This run uses the IHP SG13G2 PDK with a modified .lib file. The gates' delay, capacitance and power values were changed, so the results differ from those of the original IHP SG13G2. The other PDK files (.lef, .gds, wire RC) are unchanged.

==> config.mk <==
export PLATFORM = ihp-sg13g2
export DESIGN_NAME = tt_sweep
export DESIGN_NICKNAME = d
export VERILOG_FILES = /design/src/rtl/tt_sweep.sv
export SDC_FILE = /design/constraint.sdc
export NUM_CORES = 1
export LEC_CHECK = 0
export BUFFER_PORTS_ARGS = -buffer_cell sg13g2_buf_4
export CAP_MARGIN = 10
export CELL_PAD_IN_SITES_DETAIL_PLACEMENT = 0
export CELL_PAD_IN_SITES_GLOBAL_PLACEMENT = 1
export CORE_UTILIZATION = 43
export DETAILED_ROUTE_END_ITERATION = 16
export LIB_FILES = /design/modified/sg13g2_stdcell_typ_1p20V_25C.lib
export PLACE_DENSITY = 0.89
export REMOVE_ABC_BUFFERS = 1
export SYNTH_ARGS = -nofsm -noshare
export SYNTH_HDL_FRONTEND = slang
export SYNTH_SLANG_ARGS = --single-unit
==> constraint.sdc <==
create_clock -name clk -period 1.93 [get_ports clk]
set_input_delay 0.0965 -clock clk [delete_from_list [all_inputs] [get_ports clk]]
set_output_delay 0.0965 -clock clk [all_outputs]
set_load 0.02 [all_outputs]
==> src/rtl/tt_sweep.sv <==
// Truth-table sweep sequencer: drives every input vector for HOLD cycles,
// captures the DUT response at the end of each window and scores it against EXPECT.
module tt_sweep #(
  parameter int N_IN  = 3,
  parameter int N_OUT = 2,
  parameter int HOLD  = 10,
  parameter logic [N_OUT*(2**N_IN)-1:0] EXPECT = '0
) (
  input  logic                       clk,
  input  logic                       rst,
  input  logic                       start,
  output logic [N_IN-1:0]            vec,
  output logic                       vec_valid,
  input  logic [N_OUT-1:0]           resp,
  output logic                       sample,
  output logic [N_OUT*(2**N_IN)-1:0] resp_log,
  output logic [N_IN:0]              fail_cnt,
  output logic                       busy,
  output logic                       done,
  output logic                       pass
);

  localparam int NV = 2 ** N_IN;
  localparam int LW = N_OUT * NV;
  localparam int CW = (HOLD > 1) ? $clog2(HOLD) : 1;
  localparam logic [CW-1:0]   CNT_LAST = CW'(HOLD - 1);
  localparam logic [N_IN:0]   FAIL_MAX = (N_IN + 1)'(NV);
  localparam logic [N_IN-1:0] VEC_LAST = {N_IN{1'b1}};

  typedef enum logic [1:0] {
    IDLE  = 2'd0,
    DRIVE = 2'd1,
    DONE  = 2'd2
  } state_t;

  state_t          state_reg, state_next;
  logic [N_IN-1:0] vec_reg, vec_next;
  logic [CW-1:0]   cnt_reg, cnt_next;
  logic [LW-1:0]   log_reg, log_next;
  logic [N_IN:0]   fail_reg, fail_next;
  logic            sample_int;
  logic [N_OUT-1:0] exp_slice;

  assign sample_int = (state_reg == DRIVE) && (cnt_reg == CNT_LAST);
  assign exp_slice  = EXPECT[int'(vec_reg)*N_OUT +: N_OUT];

  always_ff @(posedge clk) begin
    if (rst) begin
      state_reg <= IDLE;
      vec_reg   <= '0;
      cnt_reg   <= '0;
      log_reg   <= '0;
      fail_reg  <= '0;
    end else begin
      state_reg <= state_next;
      vec_reg   <= vec_next;
      cnt_reg   <= cnt_next;
      log_reg   <= log_next;
      fail_reg  <= fail_next;
    end
  end

  always_comb begin
    state_next = state_reg;
    vec_next   = vec_reg;
    cnt_next   = cnt_reg;
    log_next   = log_reg;
    fail_next  = fail_reg;
    case (state_reg)
      IDLE: begin
        vec_next = '0;
        cnt_next = '0;
        if (start) begin
          state_next = DRIVE;
          log_next   = '0;
          fail_next  = '0;
        end
      end
      DRIVE: begin
        if (sample_int) begin
          log_next[int'(vec_reg)*N_OUT +: N_OUT] = resp;
          if ((resp != exp_slice) && (fail_reg != FAIL_MAX))
            fail_next = fail_reg + 1'b1;
          cnt_next = '0;
          // The terminal vector ends the sweep rather than wrapping to 0.
          if (vec_reg == VEC_LAST)
            state_next = DONE;
          else
            vec_next = vec_reg + 1'b1;
        end else begin
          cnt_next = cnt_reg + 1'b1;
        end
      end
      DONE: begin
        state_next = IDLE;
        vec_next   = '0;
      end
      default: begin
        state_next = IDLE;
        vec_next   = '0;
        cnt_next   = '0;
      end
    endcase
  end

  assign vec       = vec_reg;
  assign vec_valid = (state_reg == DRIVE);
  assign busy      = (state_reg == DRIVE);
  assign sample    = sample_int;
  assign resp_log  = log_reg;
  assign fail_cnt  = fail_reg;
  assign done      = (state_reg == DONE);
  assign pass      = (state_reg == DONE) && (fail_reg == '0);

endmodule
==> ihp-sg13g2_excerpts/config.mk <==
# Some lines of ihp-sg13g2/config.mk
# A value set with ?= is a default, which the design's own settings replace.
export DONT_USE_CELLS += \
sg13g2_lgcp_1 \
sg13g2_sighold \
sg13g2_slgcp_1 \
sg13g2_dfrbp_2
export MIN_ROUTING_LAYER    ?= Metal2
export MAX_ROUTING_LAYER    ?= Metal5
==> ihp-sg13g2_excerpts/tech.lef <==
# Some lines of ihp-sg13g2/lef/sg13g2_tech.lef
LAYER Metal1
  TYPE ROUTING ;
  DIRECTION HORIZONTAL ;
  PITCH 0.42 ;
  WIDTH 0.16 ;
END Metal1
LAYER Metal2
  TYPE ROUTING ;
  DIRECTION VERTICAL ;
  PITCH 0.48 ;
  WIDTH 0.20 ;
END Metal2
LAYER Metal3
  TYPE ROUTING ;
  DIRECTION HORIZONTAL ;
  PITCH 0.42 ;
  WIDTH 0.20 ;
END Metal3
LAYER Metal4
  TYPE ROUTING ;
  DIRECTION VERTICAL ;
  PITCH 0.48 ;
  WIDTH 0.20 ;
END Metal4
LAYER Metal5
  TYPE ROUTING ;
  DIRECTION HORIZONTAL ;
  PITCH 0.42 ;
  WIDTH 0.20 ;
END Metal5
# Some lines of ihp-sg13g2/lef/sg13g2_stdcell.lef
SITE CoreSite
  CLASS CORE ;
  SIZE 0.48 BY 3.78 ;
END CoreSite
==> ihp-sg13g2_excerpts/setRC.tcl <==
# Some lines of ihp-sg13g2/setRC.tcl
# kohm/um and pF/um, for estimates until the routed wires are extracted.
set_layer_rc -layer Metal2 -resistance 2.53519E-03 -capacitance 1.69121E-04
set_layer_rc -layer Metal3 -resistance 1.54329E-03 -capacitance 1.82832E-04
set_layer_rc -layer Metal4 -resistance 6.31424E-04 -capacitance 1.66454E-04
set_layer_rc -layer Metal5 -resistance 6.84051E-04 -capacitance 8.57431E-05
set_wire_rc -signal -resistance 2.07259E-03 -capacitance 1.73072E-04
set_wire_rc -clock -resistance 2.48603E-03 -capacitance 1.44812E-04
==> ihp-sg13g2_excerpts/modified/cells.lib <==
/* Modified .lib (not the original IHP SG13G2 values) */
/* An excerpt, not the whole library; the values are the modified ones that the flow read. It holds,
   for a selection of cell families, the type with the most instances after synthesis of the first
   run. It also covers part of the worst setup path after synthesis of the first run. Some of that
   path's arcs have their delay table, with only the index points near the path's slews and loads.
   Where several tables fit an arc's edges, the slowest sets its delay; tables that set no delay on
   this path are left out. Further tables are examples, with their first few index points only.
   Other cells, attributes and tables are omitted. */
/* /design/modified/sg13g2_stdcell_typ_1p20V_25C.lib (modified) */
library (sg13g2_stdcell_typ_1p20V_25C) {
  delay_model : table_lookup;
  capacitive_load_unit (1,pf);
  leakage_power_unit : "1pW";
  time_unit : "1ns";
  voltage_unit : "1V";
  input_threshold_pct_fall : 50;
  input_threshold_pct_rise : 50;
  nom_voltage : 1.2;
  output_threshold_pct_fall : 50;
  output_threshold_pct_rise : 50;
  slew_lower_threshold_pct_fall : 20;
  slew_lower_threshold_pct_rise : 20;
  slew_upper_threshold_pct_fall : 80;
  slew_upper_threshold_pct_rise : 80;
  power_lut_template (POWER_7x7ds1) {
    variable_1 : input_transition_time;
    variable_2 : total_output_net_capacitance;
  }
  lu_table_template (TIMING_DELAY_7x7ds1) {
    variable_1 : input_net_transition;
    variable_2 : total_output_net_capacitance;
  }
  power_lut_template (passive_POWER_7x1ds1) {
    variable_1 : input_transition_time;
  }
  cell (sg13g2_a21o_1) {
    area : 12.7008;
    pin (X) {
      direction : "output";
      function : "((A1*A2)+B1)";
      timing () {
        related_pin : "B1";
        timing_sense : positive_unate;
        timing_type : combinational;
        when : "(A1 * !A2)";
        cell_fall (TIMING_DELAY_7x7ds1) {
          index_1 ("0.0186, 0.0966");
          index_2 ("0.001, 0.0234");
          values ( \
            "0.118084, 0.202726", \
            "0.160541, 0.245671" \
          );
        }
      }
    }
    pin (A1) {
      direction : "input";
      capacitance : 0.00214689;
    }
    pin (A2) {
      direction : "input";
      capacitance : 0.0022178;
    }
    pin (B1) {
      direction : "input";
      capacitance : 0.00207899;
    }
  }
  cell (sg13g2_a21oi_1) {
    area : 9.072;
    cell_leakage_power : 167.136;
    pin (Y) {
      direction : "output";
      function : "!((A1*A2)+B1)";
    }
    pin (A1) {
      direction : "input";
      capacitance : 0.002381;
    }
    pin (A2) {
      direction : "input";
      capacitance : 0.0024091;
    }
    pin (B1) {
      direction : "input";
      capacitance : 0.00227385;
    }
  }
  cell (sg13g2_a22oi_1) {
    area : 10.8486;
    pin (Y) {
      direction : "output";
      function : "!((A1*A2)+(B1*B2))";
      timing () {
        related_pin : "B1";
        timing_sense : negative_unate;
        timing_type : combinational;
        when : "(A1 * !A2)";
        cell_rise (TIMING_DELAY_7x7ds1) {
          index_1 ("0.0966, 0.174");
          index_2 ("0.001, 0.0234");
          values ( \
            "0.114748, 0.295047", \
            "0.142073, 0.340121" \
          );
        }
      }
    }
    pin (A1) {
      direction : "input";
      capacitance : 0.00245185;
    }
    pin (A2) {
      direction : "input";
      capacitance : 0.0024456;
    }
    pin (B1) {
      direction : "input";
      capacitance : 0.00239992;
    }
    pin (B2) {
      direction : "input";
      capacitance : 0.00238216;
    }
  }
  cell (sg13g2_and3_1) {
    area : 12.7008;
    cell_leakage_power : 136.396;
    pin (X) {
      direction : "output";
      function : "(A*B*C)";
      timing () {
        related_pin : "A";
        timing_sense : positive_unate;
        timing_type : combinational;
        cell_rise (TIMING_DELAY_7x7ds1) {
          index_1 ("0.0186, 0.0966");
          index_2 ("0.001, 0.0234, 0.039");
          values ( \
            "0.119568, 0.220126, 0.278596", \
            "0.161861, 0.263098, 0.321952" \
          );
        }
      }
    }
    pin (A) {
      direction : "input";
      capacitance : 0.00258643;
    }
    pin (B) {
      direction : "input";
      capacitance : 0.0025647;
    }
    pin (C) {
      direction : "input";
      capacitance : 0.00257293;
    }
  }
  cell (sg13g2_buf_1) {
    area : 7.2576;
    cell_leakage_power : 124.658;
    pin (X) {
      direction : "output";
      function : "A";
      timing () {
        related_pin : "A";
        timing_sense : positive_unate;
        timing_type : combinational;
        cell_rise (TIMING_DELAY_7x7ds1) {
          index_1 ("0.0186, 0.0966");
          index_2 ("0.001, 0.0234");
          values ( \
            "0.0516889, 0.119928", \
            "0.0862933, 0.155197" \
          );
        }
      }
    }
    pin (A) {
      direction : "input";
      capacitance : 0.00248973;
    }
  }
  cell (sg13g2_dfrbpq_1) {
    area : 48.9888;
    cell_leakage_power : 382.887;
    pin (Q) {
      direction : "output";
      function : "IQ";
      timing () {
        related_pin : "CLK";
        timing_sense : non_unate;
        timing_type : rising_edge;
        cell_rise (TIMING_DELAY_7x7ds1) {
          index_1 ("0.0186, 0.0966");
          index_2 ("0.039, 0.0648");
          values ( \
            "0.325793, 0.414193", \
            "0.372855, 0.460815" \
          );
        }
      }
    }
    pin (CLK) {
      direction : "input";
      capacitance : 0.00202187;
      internal_power () {
        rise_power (passive_POWER_7x1ds1) {
          index_1 ("0.0186, 0.0966, 0.174");
          values ( \
            "0.00651761, 0.00628969, 0.00630527" \
          );
        }
      }
    }
    pin (D) {
      direction : "input";
      capacitance : 0.00103632;
    }
    pin (RESET_B) {
      direction : "input";
      capacitance : 0.00371326;
    }
    ff (IQ,IQN) {
      clear : "RESET_B'";
      clocked_on : "CLK";
      next_state : "D";
    }
  }
  cell (sg13g2_inv_1) {
    area : 5.4432;
    cell_leakage_power : 73.7137;
    pin (Y) {
      direction : "output";
      function : "!(A)";
      timing () {
        related_pin : "A";
        timing_sense : negative_unate;
        timing_type : combinational;
        cell_rise (TIMING_DELAY_7x7ds1) {
          index_1 ("0.0186, 0.0966, 0.174");
          index_2 ("0.001, 0.0234, 0.039");
          values ( \
            "0.0224155, 0.0925376, 0.139669", \
            "0.0434184, 0.138843, 0.187853", \
            "0.0539106, 0.175523, 0.230248" \
          );
        }
      }
    }
    pin (A) {
      direction : "input";
      capacitance : 0.00278143;
    }
  }
  cell (sg13g2_nand2_1) {
    area : 7.2576;
    cell_leakage_power : 110.494;
    pin (Y) {
      direction : "output";
      function : "!(A*B)";
      timing () {
        related_pin : "A";
        timing_sense : negative_unate;
        timing_type : combinational;
        cell_fall (TIMING_DELAY_7x7ds1) {
          index_1 ("0.174, 0.3294");
          index_2 ("0.001, 0.0234");
          values ( \
            "0.0697191, 0.21327", \
            "0.088334, 0.272584" \
          );
        }
      }
      internal_power () {
        related_pin : "B";
        rise_power (POWER_7x7ds1) {
          index_1 ("0.0186, 0.0966, 0.174");
          index_2 ("0.001, 0.0234, 0.039");
          values ( \
            "0.00149616, 0.00160932, 0.00159039", \
            "0.00137915, 0.00150491, 0.00150889", \
            "0.00146838, 0.00145761, 0.00148607" \
          );
        }
      }
    }
    pin (A) {
      direction : "input";
      capacitance : 0.00277049;
    }
    pin (B) {
      direction : "input";
      capacitance : 0.002859;
    }
  }
  cell (sg13g2_nor2b_1) {
    area : 9.072;
    pin (Y) {
      direction : "output";
      function : "!(A+!B_N)";
      timing () {
        related_pin : "A";
        timing_sense : negative_unate;
        timing_type : combinational;
        cell_fall (TIMING_DELAY_7x7ds1) {
          index_1 ("0.0966, 0.174");
          index_2 ("0.001, 0.0234");
          values ( \
            "0.0710807, 0.19765", \
            "0.0898941, 0.254348" \
          );
        }
      }
    }
    pin (A) {
      direction : "input";
      capacitance : 0.00277731;
    }
    pin (B_N) {
      direction : "input";
      capacitance : 0.00215263;
    }
  }
  cell (sg13g2_nor3_1) {
    area : 9.072;
    cell_leakage_power : 110.298;
    pin (Y) {
      direction : "output";
      function : "!(A+B+C)";
    }
    pin (A) {
      direction : "input";
      capacitance : 0.00286043;
    }
    pin (B) {
      direction : "input";
      capacitance : 0.00287115;
    }
    pin (C) {
      direction : "input";
      capacitance : 0.00275382;
    }
  }
  cell (sg13g2_o21ai_1) {
    area : 9.072;
    cell_leakage_power : 96.2464;
    pin (Y) {
      direction : "output";
      function : "!((A1+A2)*B1)";
      timing () {
        related_pin : "A1";
        timing_sense : negative_unate;
        timing_type : combinational;
        cell_rise (TIMING_DELAY_7x7ds1) {
          index_1 ("0.0186, 0.0966, 0.174");
          index_2 ("0.001, 0.0234");
          values ( \
            "0.112962, 0.37793", \
            "0.161139, 0.432694", \
            "0.192464, 0.479563" \
          );
        }
      }
      internal_power () {
        related_pin : "B1";
        rise_power (POWER_7x7ds1) {
          index_1 ("0.0186, 0.0966");
          index_2 ("0.001, 0.0234, 0.039");
          values ( \
            "0.0014327, 0.00186716, 0.00186071", \
            "0.00130295, 0.00166749, 0.00170045" \
          );
        }
      }
    }
    pin (A1) {
      direction : "input";
      capacitance : 0.0034727;
    }
    pin (A2) {
      direction : "input";
      capacitance : 0.00344082;
    }
    pin (B1) {
      direction : "input";
      capacitance : 0.00330592;
    }
  }
  cell (sg13g2_or2_1) {
    area : 9.072;
    cell_leakage_power : 152.81;
    pin (X) {
      direction : "output";
      function : "(A+B)";
    }
    pin (A) {
      direction : "input";
      capacitance : 0.00259219;
    }
    pin (B) {
      direction : "input";
      capacitance : 0.00241198;
    }
  }
  cell (sg13g2_or4_2) {
    area : 16.3296;
    pin (X) {
      direction : "output";
      function : "(A+B+C+D)";
      timing () {
        related_pin : "D";
        timing_sense : positive_unate;
        timing_type : combinational;
        cell_fall (TIMING_DELAY_7x7ds1) {
          index_1 ("0.0966, 0.174");
          index_2 ("0.001, 0.0468, 0.078");
          values ( \
            "0.376493, 0.56257, 0.642919", \
            "0.423883, 0.610537, 0.69053" \
          );
        }
      }
    }
    pin (A) {
      direction : "input";
      capacitance : 0.00269632;
    }
    pin (B) {
      direction : "input";
      capacitance : 0.00261989;
    }
    pin (C) {
      direction : "input";
      capacitance : 0.00258668;
    }
    pin (D) {
      direction : "input";
      capacitance : 0.00249696;
    }
  }
  cell (sg13g2_tiehi) {
    area : 7.2576;
    cell_leakage_power : 56.3241;
    pin (L_HI) {
      direction : "output";
      function : "1";
    }
  }
  cell (sg13g2_xnor2_1) {
    area : 14.5152;
    cell_leakage_power : 204.505;
    pin (Y) {
      direction : "output";
      function : "!(A^B)";
      timing () {
        related_pin : "A";
        timing_sense : non_unate;
        timing_type : combinational;
        cell_rise (TIMING_DELAY_7x7ds1) {
          index_1 ("0.0186, 0.0966, 0.174");
          index_2 ("0.001, 0.0234");
          values ( \
            "0.0625555, 0.214377", \
            "0.0942285, 0.25137", \
            "0.113904, 0.283322" \
          );
        }
      }
    }
    pin (A) {
      direction : "input";
      capacitance : 0.00511583;
    }
    pin (B) {
      direction : "input";
      capacitance : 0.00463036;
    }
  }
}
The following results are with the modified .lib, not the original.
Word level (Yosys, flattened, before mapping)
Cells that the tools add are included.
{"block": "word_totals", "ff_bits": 29, "input_bits": 5, "output_inout_bits": 28, "word_cells": 49}
{"block": "classes", "n_addsub": 4, "eq_ne": 10, "shift": 3, "mux": 14, "bitwise": 2, "n_reduce_logical": 11}
{"cell": "4-bit negator with 33-bit output", "n": 1}
{"cell": "2-bit by 33-bit variable shift with 16-bit output (first input constant)", "n": 1}
{"cell": "2-bit by 33-bit indexed part select with 16-bit output", "n": 1}
{"cell": "16-bit two-way mux", "n": 2}
{"cell": "16-bit case mux with 2 select lines", "n": 1}
{"cell": "16-bit bitwise mux", "n": 1}
{"cell": "4-bit two-way mux", "n": 4}
{"cell": "4-bit case mux with 2 select lines", "n": 2}
{"cell": "16-bit by 5-bit indexed part select with 2-bit output (first input constant)", "n": 1}
{"cell": "4-bit by 1-bit adder with 4-bit output (second input constant)", "n": 2}
{"cell": "2-bit two-way mux", "n": 3}
{"cell": "3-bit AND reduction", "n": 2}
{"cell": "4-bit == test (second input constant)", "n": 1}
{"cell": "4-bit zero test", "n": 1}
{"cell": "2-bit by 1-bit != test with 1-bit output (second input constant)", "n": 2}
{"cell": "2-bit != test (second input constant)", "n": 2}
{"cell": "4-bit != test (second input constant)", "n": 1}
{"cell": "2-bit case mux with 2 select lines", "n": 1}
{"cell": "4-bit AND reduction", "n": 1}
{"cell": "3-bit by 1-bit adder with 3-bit output (second input constant)", "n": 1}
{"cell": "3-bit == test (second input constant)", "n": 1}
{"cell": "1-bit logical AND", "n": 3}
{"cell": "2-bit by 1-bit == test with 1-bit output (second input constant)", "n": 1}
{"cell": "2-bit == test (second input constant)", "n": 1}
{"cell": "6 further kinds", "n": 7}

Longest topological paths before layout
Gate-level depths: netlist of the first run.
{"block": "logic_depth", "depth_word": 6, "depth_mapped": 7}

Least setup slack after synthesis of the first run
OpenSTA, ideal clock, no wires.
{"block": "synth_path", "path_type": "flip-flop to flip-flop", "from": "register vec_reg[2] (netlist: vec[2])", "to": "register log_reg[14] (netlist: resp_log[14])", "setup_time_ns": 0.149, "arrival_ns": 1.344, "required_time_ns": 1.781, "slack_ns": 0.437, "path_stages_with_launch": 6, "path_buffers": 0, "period_less_slack_ns": 1.493, "cell_sequence": "dfrbpq_1 nand2_1 or4_2 a22oi_1 nor2b_1 a21o_1"}
{"block": "synth_between", "elab_chain_len": 5}
{"item": "from (decl)", "line_no": "37", "source": "logic [N_IN-1:0] vec_reg, vec_next;"}
{"item": "from (signal assigned)", "line_no": "56", "source": "vec_reg <= vec_next;"}
{"item": "4-bit negator with 33-bit output *", "line_no": "81", "source": "log_next[int'(vec_reg)*N_OUT +: N_OUT] = resp;"}
{"item": "2-bit by 33-bit indexed part select with 16-bit output or 2-bit by 33-bit variable shift with 16-bit output (tied branches)", "line_no": "81"}
{"item": "16-bit bitwise mux *", "line_no": "81"}
{"item": "16-bit two-way mux *", "line_no": "80", "source": "if (sample_int) begin"}
{"item": "16-bit case mux with 2 select lines *", "line_no": "69", "source": "case (state_reg)"}
{"item": "to (signal assigned)", "line_no": "58", "source": "log_reg <= log_next;"}
{"item": "to (decl)", "line_no": "39", "source": "logic [LW-1:0] log_reg, log_next;"}
Mark *: on every way between the ends. The rest lies on a longest branch, timed or not. The select of a mux whose other input is x is not followed.
A chain may end at the register's enable or synchronous reset.

Worst setup path in the final report of the first run
{"block": "layout_path", "from": "register cnt_reg[1]", "to": "register log_reg[15] (netlist: resp_log[15])"}
{"block": "layout_between", "elab_chain_len": 4}
{"item": "from (decl)", "line_no": "38", "source": "logic [CW-1:0] cnt_reg, cnt_next;"}
{"item": "from (signal assigned)", "line_no": "57", "source": "cnt_reg <= cnt_next;"}
{"item": "4-bit == test", "line_no": "44", "source": "assign sample_int = (state_reg == DRIVE) && (cnt_reg == CNT_LAST);"}
{"item": "1-bit logical AND", "line_no": "44"}
{"item": "2-bit != test (no line)"}
{"item": "3-bit AND reduction (no line)"}
No other way between the ends.

The excerpt's cells in the synthesized netlist of the first run
{"cell": "dfrbpq_1", "n": 29, "area_um2": 1420.7}
{"cell": "nand2_1", "n": 24, "area_um2": 174.2}
{"cell": "o21ai_1", "n": 23, "area_um2": 208.7}
{"cell": "a21oi_1", "n": 10, "area_um2": 90.7}
{"cell": "nor3_1", "n": 10, "area_um2": 90.7}
{"cell": "inv_1", "n": 8, "area_um2": 43.5}
{"cell": "or2_1", "n": 5, "area_um2": 45.4}
{"cell": "buf_1", "n": 5, "area_um2": 36.3}
{"cell": "a22oi_1", "n": 4, "area_um2": 43.4}
{"cell": "a21o_1", "n": 3, "area_um2": 38.1}
{"cell": "and3_1", "n": 3, "area_um2": 38.1}
{"cell": "nor2b_1", "n": 3, "area_um2": 27.2}
{"cell": "or4_2", "n": 1, "area_um2": 16.3}
{"cell": "xnor2_1", "n": 1, "area_um2": 14.5}
{"cell": "tiehi", "n": 1, "area_um2": 7.3}
{"cell": "types not in the excerpt (15)", "n": 57, "area_um2": 595.1}
{"cell": "all cells", "n": 187, "area_um2": 2890.2}

Cell delays on the worst setup path before layout of the first run
OpenSTA, ideal clock, no wires.
{"block": "synth_path_start", "path_type": "flip-flop to flip-flop", "launch_clock_arrival_ns": 0.0000}
{"cell": "dfrbpq_1", "pins": "CLK -> Q", "edges": "rise -> rise", "input_slew_ns": 0.0000, "load_cap_pF": 0.0475, "cell_delay_ns": 0.3438}
{"cell": "nand2_1", "pins": "A -> Y", "edges": "rise -> fall", "input_slew_ns": 0.2457, "load_cap_pF": 0.0172, "cell_delay_ns": 0.1958}
{"cell": "or4_2", "pins": "D -> X", "edges": "fall -> fall", "input_slew_ns": 0.1543, "load_cap_pF": 0.0048, "cell_delay_ns": 0.4272}
{"cell": "a22oi_1", "pins": "B1 -> Y", "edges": "fall -> rise", "input_slew_ns": 0.0990, "load_cap_pF": 0.0057, "cell_delay_ns": 0.1535}
{"cell": "nor2b_1", "pins": "A -> Y", "edges": "rise -> fall", "input_slew_ns": 0.1273, "load_cap_pF": 0.0020, "cell_delay_ns": 0.0850}
{"cell": "a21o_1", "pins": "B1 -> X", "edges": "fall -> fall", "input_slew_ns": 0.0564, "load_cap_pF": 0.0010, "cell_delay_ns": 0.1388}
{"block": "synth_path_end", "arrival_ns": 1.3442, "required_time_ns": 1.7810, "slack_ns": 0.4368}

The following results are with the modified .lib, not the original.
==> run summary, run 1 <==
Status: complete, no violations
Post-DP HPWL: 4400 um
Clock share of power: 35.4%
Worst hold-check path type: in -> reg
Drt total wl: 5730 um
Final Critical Period: 1.70 ns
Area grow syn2layout: 29.7%
Tightest Pin Transition: 0.355 ns
Hold slack: 0.0684 ns
CTS tree: built
Startpoint types: register
Psw: 0.000178 W
Final max-slew violation count: 0
Clock sinks: 29
Core Rows: 21
Hold buffer count at cts: 0
Total number of vias: 1510
CTS root buf: buf_4
Worst clock skew: 0.00832 ns
RSZ-0062 raised after global routing: no
# diodes: 0
Share of cells above drive strength 1: 18.9%
Total negative setup slack: 0 ns
Synth warnings: 1
Reg clk slew, reported paths: 0.04 ns
Arr. time, crit path: 1.79 ns
Starting Density: 44.6%
Synthesized netlist cell count: 187
Well tap count: 0
Max-cap violations: 0
Post-synthesis sequential area ratio: 49.2%
Initial antenna violation count: 0
Layout Nets: 269
Cell Area, Synth: 2890 um^2
Switching share of power: 21.3%
Die Wd: 117 um
Max reg flops: 16
Mapped Avg Cell Area: 15.5 um^2
Max-fanout violation count: 0
Die Y: 117 um
Gr usage total: 6.18%
Achievable Freq: 588 MHz
Grt ovf: 0
Setup Viol. Count Final: 0
DR pass1 iterations: 4
Worst-Skew Late Latency: 0.24 ns
Gp weighted congestion: 0.460
Routed len/inst: 21.6 um
H-tree level count: 3
Cts bufs inserted: 9
Layout Utilization: 57.9%
Power density over the cells: 223 nW/um^2
Vias in the first global route: 1546
Initial DRC Count: 70
# port buffers: 32
ANT nets after route: 0
CP endpoint kind: register
P_int: 0.000657 W
Core Footprint: 6480 um^2
Die footprint: 13700 um^2
Tot Pwr: 0.000835 W
DRC: 0
Critical Path Fanout Max: 8
IO Pins: 33
Deepest clock path buffer count: 2
Reg power frac: 58.0%
Largest net degree at the start of global routing: 9
First-pass GRT wire length: 9270 um
Final hold violations: 0
Power share of the combinational group: 6.7%
Part of the cycle the worst path needs: 88.1%
Crit Path Class: reg -> reg
Synthesized flop and latch total: 29
VDD IR max: 1.77 mV
Leak: 183 nW
Max-Slew Margin vs Limit: 85.8%
Slack of the critical path: 0.229 ns
Setup Slack @ Placement: 0.123 ns
CP required: 2.02 ns
Library cells used by synthesis: 30
Avg Vias per Cell: 5.70
-- power by group through the flow --
stage          combinational (W)  sequential, W  clock [W]
2_1_floorplan          0.0000300       0.000489          0
3_3_place_gp           0.0000548       0.000489          0
3_5_place_dp           0.0000552       0.000489          0
4_1_cts                0.0000554       0.000484   0.000304
5_1_grt                0.0000644       0.000484   0.000326
6_report               0.0000559       0.000484   0.000295
-- timing repair --
item	in CTS	in global routing
setup buffers	0	1
gates resized for setup	0	1
setup endpoints to repair	0	2
-- metal layers --
| metal | up-vias | GRT usage, % | routed length, um |
|---|---|---|---|
| Metal1 | 809 | - | - |
| Metal2 | 664 | 16.9 | 3240 |
| Metal4 | 0 | 0 | 166 |
| Metal5 | - | 0 | 0 |
| Metal3 | 37 | 8.89 | 2320 |
-- cells in the final DEF, fill, tap and decap left out, drive strengths merged, types with 2 or more instances in the layout --
cell type and n:
inv 9, o21ai 23, nor2 9, nor2b 3, a22oi 4, nor3 10
nand2b 11, nand4 3, buf 57, and2 3, or3 2, nand3 14
a221oi 5, dfrbpq 29, a21o 3, tiehi 29, or2 5, nand2 24
nand3b 3, and3 3, a21oi 12
-- critical path: stages, from the launching register on --
cell and delay [ns]:
dfrbpq_1 0.26, nand2b_2 0.17, or2_2 0.36, nor4_2 0.30, nor2b_1 0.28, a21o_1 0.18
-- metrics by stage --
step           area, um^2  cells
2_1_floorplan        3030    208
3_3_place_gp         3590    252
6_report             3750    265
3_5_place_dp         3590    252
4_1_cts              3740    264
5_1_grt              3750    265
-- cell usage after synthesis --
master | n | share of area (%)
dfrbpq_1 | 29 | 49
nand2_1 | 24 | 6.0
o21ai_1 | 23 | 7.2
nand3_1 | 14 | 4.4
a21oi_1 | 10 | 3.1
nor3_1 | 10 | 3.1
nand2b_1 | 9 | 2.8
nor2_1 | 9 | 2.3
inv_1 | 8 | 1.5
a221oi_1 | 5 | 2.5
buf_1 | 5 | 1.3
or2_1 | 5 | 1.6
a22oi_1 | 4 | 1.5
a21o_1 | 3 | 1.3
and2_1 | 3 | 0.94
and3_1 | 3 | 1.3
nand3b_1 | 3 | 1.3
nand4_1 | 3 | 1.1
nor2b_1 | 3 | 0.94
a21oi_2 | 2 | 1.0
nand2b_2 | 2 | 1.0
or3_1 | 2 | 0.88
and4_1 | 1 | 0.50
buf_2 | 1 | 0.31
buf_4 | 1 | 0.50
inv_2 | 1 | 0.25
nor4_2 | 1 | 0.75
or4_2 | 1 | 0.57
tiehi | 1 | 0.25
xnor2_1 | 1 | 0.50
-- path summary, 6_finish.rpt --
kind,end,slack (ns),startpoint,cells past startpoint
hold reg to reg,resp_log[6],0.37,resp_log[6],2
setup reg to reg,resp_log[15],0.23,cnt_reg[1],5
setup / recovery,resp_log[15],0.23,cnt_reg[1],5
hold / removal,fail_cnt[3],0.07,rst,2
-- cells by family (layout without fill, tap and decap cells) --
family | Yosys count | after routing | synth area share, %
buf+inv | 16 | 66 | 3.83
other cells | 1 | 29 | 0.251
compound gates | 47 | 47 | 16.7
flops | 29 | 29 | 49.2
xor+xnor | 1 | 1 | 0.502
simple gates | 93 | 93 | 29.6
-- area by class of cell --
cell class	count	area, um^2
Clock buffer	12	152
Fill cell	389	2730
Inverter	9	50.8
Multi-Input combinational cell	141	1350
Sequential cell	29	1420
Tie cell	29	210
Timing Repair Buffer	45	561
No activity file was read; power rests on OpenSTA's default activity.
==> inputs of run 2 (changes only) <==
- BUFFER_PORTS_ARGS: -buffer_cell sg13g2_buf_4 -> -buffer_cell sg13g2_buf_2
The following results are with the modified .lib, not the original.
==> run summary, run 2 (same netlist as run 1, synthesis figures left out) <==
# port buffers: 32 (unchanged)
CTS tree: built
Layout Nets: 271 (+0.74%)
Crit Path Class: reg -> reg
Max-Slew Margin vs Limit: 86.2% (+0.34 points)
H-tree level count: 3 (unchanged)
Clock sinks: 29 (unchanged)
Postcts setup bufs: 0 (unchanged)
CP top delay family: simple AND/OR/NAND/NOR gates
Min-delay src: rst
Worst hold-check path type: in -> reg
Arr. time, crit path: 1.82 ns (+0.03 ns)
Status: complete, no violations
Grt ovf: 0 (unchanged)
DRC: 0 (unchanged)
CP startpoint: cnt_reg[0]
DP Area: 3430 um^2 (-4.3%)
Core Footprint: 6480 um^2 (unchanged)
Worst-Skew Late Latency: 0.24 ns (about the same)
Final Critical Period: 1.73 ns (+0.0295 ns)
# diodes: 0 (unchanged)
Area grow syn2layout: 24.0%
Die Wd: 117 um (unchanged)
Cts bufs inserted: 9 (unchanged)
First-pass GRT wire length: 9350 um (+0.93%)
Max-fanout violation count: 0 (unchanged)
Setup Viol. Count Final: 0 (unchanged)
Vias in the first global route: 1514 (-2.1%)
Bufs and invs on worst path: 0 (unchanged)
Slack of the critical path: 0.199 ns (-0.0295 ns)
Starting Density: 44.6% (unchanged)
Critical-path top delay cell: or2_1
Total number of vias: 1500 (-0.66%)
Well tap count: 0 (unchanged)
Max reg flops: 16 (unchanged)
Post-DP HPWL: 4420 um (+0.40%)
Largest net degree at the start of global routing: 9 (unchanged)
Gp weighted congestion: 0.457 (-0.70%)
Final hold violations: 0 (unchanged)
Initial antenna violation count: 0 (unchanged)
Part of the cycle the worst path needs: 89.7% (+1.5 points)
Fin area: 3590 um^2 (-4.4%)
Avg Vias per Cell: 5.62 (-1.4%)
Worst reg2reg startpoint: cnt_reg[0]
Achievable Freq: 578 MHz (-1.7%)
Fin cells: 267 (+0.75%)
Deepest clock path buffer count: 2 (unchanged)
RSZ-0062 raised after global routing: no
Power density over the cells: 232 nW/um^2 (+4.1%)
Core Rows: 21 (unchanged)
Commonest non-fill, non-tap cell in the layout: buf_2
IO Pins: 33 (unchanged)
ANT nets after route: 0 (unchanged)
Worst clock skew: 0.00819 ns (-0.000129 ns)
Max incr delay on CP: 0.36 ns (about the same)
Max-cap violations: 0 (unchanged)
Placed instance count: 255 (+1.2%)
Drt total wl: 5770 um (+0.73%)
Critical Path Fanout Max: 8 (unchanged)
Die Y: 117 um (unchanged)
Commonest non-fill, non-tap cells in the layout: buf_2 (32), dfrbpq_1 (29), tiehi (29)
Gr usage total: 6.28% (+0.097 points)
Initial DRC Count: 97 (+39%)
Hold slack: 0.0298 ns (-0.0386 ns)
Leak: 186 nW (+1.8%)
Hold buffer count at cts: 0 (unchanged)
Total negative setup slack: 0 ns (unchanged)
VDD IR max: 1.52 mV (-14%)
Reg clk slew, reported paths: 0.04 ns (about the same)
Share of cells above drive strength 1: 18.0% (-0.89 points)
CP endpoint kind: register
Post-CTS Resized: 0 (unchanged)
Routed len/inst: 21.6 um (about the same)
CP required: 2.02 ns (about the same)
DR pass1 iterations: 4 (unchanged)
Crit path cell chain: nand2b_2 > or2_1 > nor4_2 > nor2b_1 > a21o_1
Final max-slew violation count: 0 (unchanged)
Tightest Pin Transition: 0.346 ns (-0.00846 ns)
Die footprint: 13700 um^2 (unchanged)
CTS root buf: buf_4
Startpoint types: register
Setup Slack @ Placement: 0.179 ns (+0.0565 ns)
-- run 2: final cells by class --
class                   instances  area [um^2]
fillers                       397         2890
repair buffers                 47          399
multi-input cells             141         1350
flip-flops and latches         29         1420
tie cells                      29          210
inverters                       9         50.8
clock buffers                  12          152
-- run 2: metrics by stage --
step	power, W	util [%]
after floorplan	0.000519	-
after global placement	0.000542	53.0
after detailed placement	0.000542	53.0
after CTS	0.000838	55.4
after global routing	0.000876	55.4
final	0.000832	55.4
-- run 2: layer usage --
metal / part of all wire [%] / routed length, um / global-route usage [%] / vias up
Metal1: - / - / - / 814
Metal2: 58 / 3330 / 17.6 / 660
Metal3: 41 / 2340 / 8.73 / 26
Metal4: 1.8 / 102 / 0 / 0
Metal5: 0 / 0 / 0 / -
-- run 2: report_power, final --
part	total (W)	internal (W)	switching, W
clock	0.000294	0.000159	0.000135
sequential	0.000484	0.000481	0.00000275
combinational	0.0000539	0.0000150	0.0000389
-- run 2: worst paths after layout --
path	to	slack (ns)	cells after the start
worst max-delay path	resp_log[14]	0.20	5
worst min-delay path	fail_cnt[0]	0.03	2
worst max register to register	resp_log[14]	0.20	5
worst min register to register	resp_log[7]	0.36	2
==> inputs of run 3 (changes only) <==
- ABC_AREA: not set -> 1
- PLACE_DENSITY: 0.89 -> 0.91
The following results are with the modified .lib, not the original.
==> run summary, run 3 <==
Max-fanout violation count: 0 (unchanged)
Area grow syn2layout: 19.7%
Synthesized netlist cell count: 278 (+49%)
Leak: 233 nW (+26%)
Max incr delay on CP: 0.35 ns (about the same)
Count leader, synth: nand2_1
Synthesized flop and latch total: 29 (unchanged)
CP endpoint kind: primary output
Synth warnings: 1 (unchanged)
Grt ovf: 0 (unchanged)
Final Critical Period: 1.41 ns (-0.316 ns)
Psw: 0.000331 W (+87%)
Share of cells above drive strength 1: 19.3% (+1.3 points)
CTS root buf: buf_4
P_int: 0.000760 W (+16%)
Arr. time, crit path: 1.32 ns (-0.50 ns)
Post-synthesis sequential area ratio: 42.1% (-7.1 points)
VDD IR max: 1.92 mV (+26%)
Gr usage total: 5.86% (-0.42 points)
Tightest Pin Transition: 0.297 ns (-0.0497 ns)
Avg Vias per Cell: 5.01 (-11%)
Routed len/inst: 17.6 um (-18%)
Total negative setup slack: 0 ns (unchanged)
Part of the cycle the worst path needs: 73.3% (-16 points)
Core Footprint: 7680 um^2 (+19%)
Worst-Skew Late Latency: 0.23 ns (about the same)
Tot Pwr: 0.00109 W (+31%)
Initial DRC Count: 75 (-23%)
Drt total wl: 6220 um (+7.9%)
Layout Nets: 357 (+32%)
Cell Area, Synth: 3380 um^2 (+17%)
DR pass1 iterations: 4 (unchanged)
Status: complete, no violations
Crit Path Class: reg -> out
Mapped Avg Cell Area: 12.2 um^2 (-21%)
Gp weighted congestion: 0.455 (-0.46%)
Crit path cell chain: inv_1 > nand2_1 > nor4_1 > buf_2
H-tree level count: 3 (unchanged)
Library cells used by synthesis: 20 (-33%)
Vias in the first global route: 1659 (+9.6%)
Die footprint: 15300 um^2 (+12%)
Final max-slew violation count: 0 (unchanged)
CP top delay family: simple AND/OR/NAND/NOR gates
Core Rows: 23 (+9.5%)
Startpoint types: register
Reg power frac: 49.7% (-8.5 points)
CP required: 1.83 ns (-0.19 ns)
Die Y: 124 um (+5.7%)
Deepest clock path buffer count: 2 (unchanged)
Top cells by count, synth: nand2_1 (70), inv_1 (60), nand3_1 (40), dfrbpq_1 (29), nand2b_1 (16)
Max-Slew Margin vs Limit: 88.2% (+2.0 points)
Setup Viol. Count Final: 0 (unchanged)
Max-cap violations: 0 (unchanged)
Commonest non-fill, non-tap cells in the layout: nand2_1 (70), inv_1 (60), nand3_1 (40)
Critical-path top delay cell: nor4_1
Post-DP HPWL: 4930 um (+12%)
Postcts setup bufs: 0 (unchanged)
Reg clk slew, reported paths: 0.04 ns (about the same)
Worst hold-check path type: in -> reg
Total number of vias: 1767 (+18%)
Well tap count: 0 (unchanged)
Worst clock skew: 0.00377 ns (-0.00442 ns)
Leading register cell type out of synthesis: dfrbpq_1
ANT nets after route: 0 (unchanged)
Bufs and invs on worst path: 2 (+2)
Top cell type by total area after synthesis: dfrbpq_1
Critical Path Fanout Max: 8 (unchanged)
Commonest non-fill, non-tap cell in the layout: nand2_1
Clock sinks: 29 (unchanged)
Max reg flops: 16 (unchanged)
Top cells by area, synth: dfrbpq_1 (42%), nand2_1 (15%), nand3_1 (11%)
Final hold violations: 0 (unchanged)
Switching share of power: 30.3% (+9.1 points)
RSZ-0062 raised after global routing: no
Hold depth: 4 (+2)
Largest net degree at the start of global routing: 9 (unchanged)
Cts bufs inserted: 9 (unchanged)
WP depth: 4 (-1)
IO Pins: 33 (unchanged)
Achievable Freq: 707 MHz (+22%)
Initial antenna violation count: 0 (unchanged)
Hold buffer count at cts: 0 (unchanged)
Share of the synthesized area in the top cell type: 42.1% (-7.1 points)
Post-CTS Resized: 0 (unchanged)
First-pass GRT wire length: 9910 um (+5.9%)
CTS tree: built
Die Wd: 124 um (+5.7%)
DRC: 0 (unchanged)
Power density over the cells: 270 nW/um^2 (+16%)
Power share of the combinational group: 23.1% (+17 points)
R2R depth: 8 (+3)
Clock share of power: 27.2% (-8.1 points)
Starting Density: 44.0% (-0.62 points)
# port buffers: 32 (unchanged)
# diodes: 0 (unchanged)
==> run 3: cell type report <==
type | count | area, um^2
Fill cell | 498 | 3640
Multi-Input combinational cell | 169 | 1460
Sequential cell | 29 | 1420
Inverter | 73 | 439
Timing Repair Buffer | 41 | 356
Tie cell | 29 | 210
Clock buffer | 12 | 152
==> run 3: worst min-delay path: stages <==
cell and delay [ns]:
buf_2 0.06, inv_2 0.07, nand3_1 0.06, inv_1 0.03
==> run 3: logic make-up (layout without fill, tap and decap cells) <==
kind of cell              Yosys count  after routing  synth area share [%]
other                               1             29                 0.215
buffers and inverters              79            126                  14.4
xor gates and xnor gates            1              1                 0.430
DFF                                29             29                  42.1
and+or+nand+nor                   158            158                  40.1
AOI/OAI and AO/OA                  10             10                  2.79
==> run 3: path summary, 6_finish.rpt <==
kind                                   start      endpoint  slack, ns
worst max-delay path            state_reg[0]          pass       0.52
worst min-delay path                     rst  resp_log[14]       0.11
worst max register to register  state_reg[0]        vec[1]       0.58
worst min register to register   resp_log[9]   resp_log[9]       0.41
==> run 3: power groups by stage <==
stage / Clock, W / Sequential, W / Combinational [W]
floorplan: 0 / 0.000571 / 0.000142
global placement: 0 / 0.000547 / 0.000249
detailed placement: 0 / 0.000548 / 0.000253
CTS: 0.000311 / 0.000543 / 0.000254
global route: 0.000338 / 0.000547 / 0.000287
finish: 0.000297 / 0.000542 / 0.000252
==> run 3: stage by stage <==
step,util (%),std cells,setup slack [ns],hold WS [ns],area [um^2]
after detailed placement,50.7,341,0.587,0.358,3890
final,52.6,353,0.515,0.110,4040
after global placement,50.7,341,0.613,0.358,3890
after CTS,52.6,353,0.492,0.107,4040
after global routing,52.6,353,0.357,0.106,4040
after floorplan,-,300,0.715,0.318,3530
==> run 3: metal layers <==
layer | up-vias | GRT usage (%) | wire, um
Metal3 | 37 | 7.64 | 2340
Metal4 | 0 | 0 | 211
Metal2 | 746 | 17.1 | 3670
Metal1 | 984 | - | -
Metal5 | - | 0 | 0
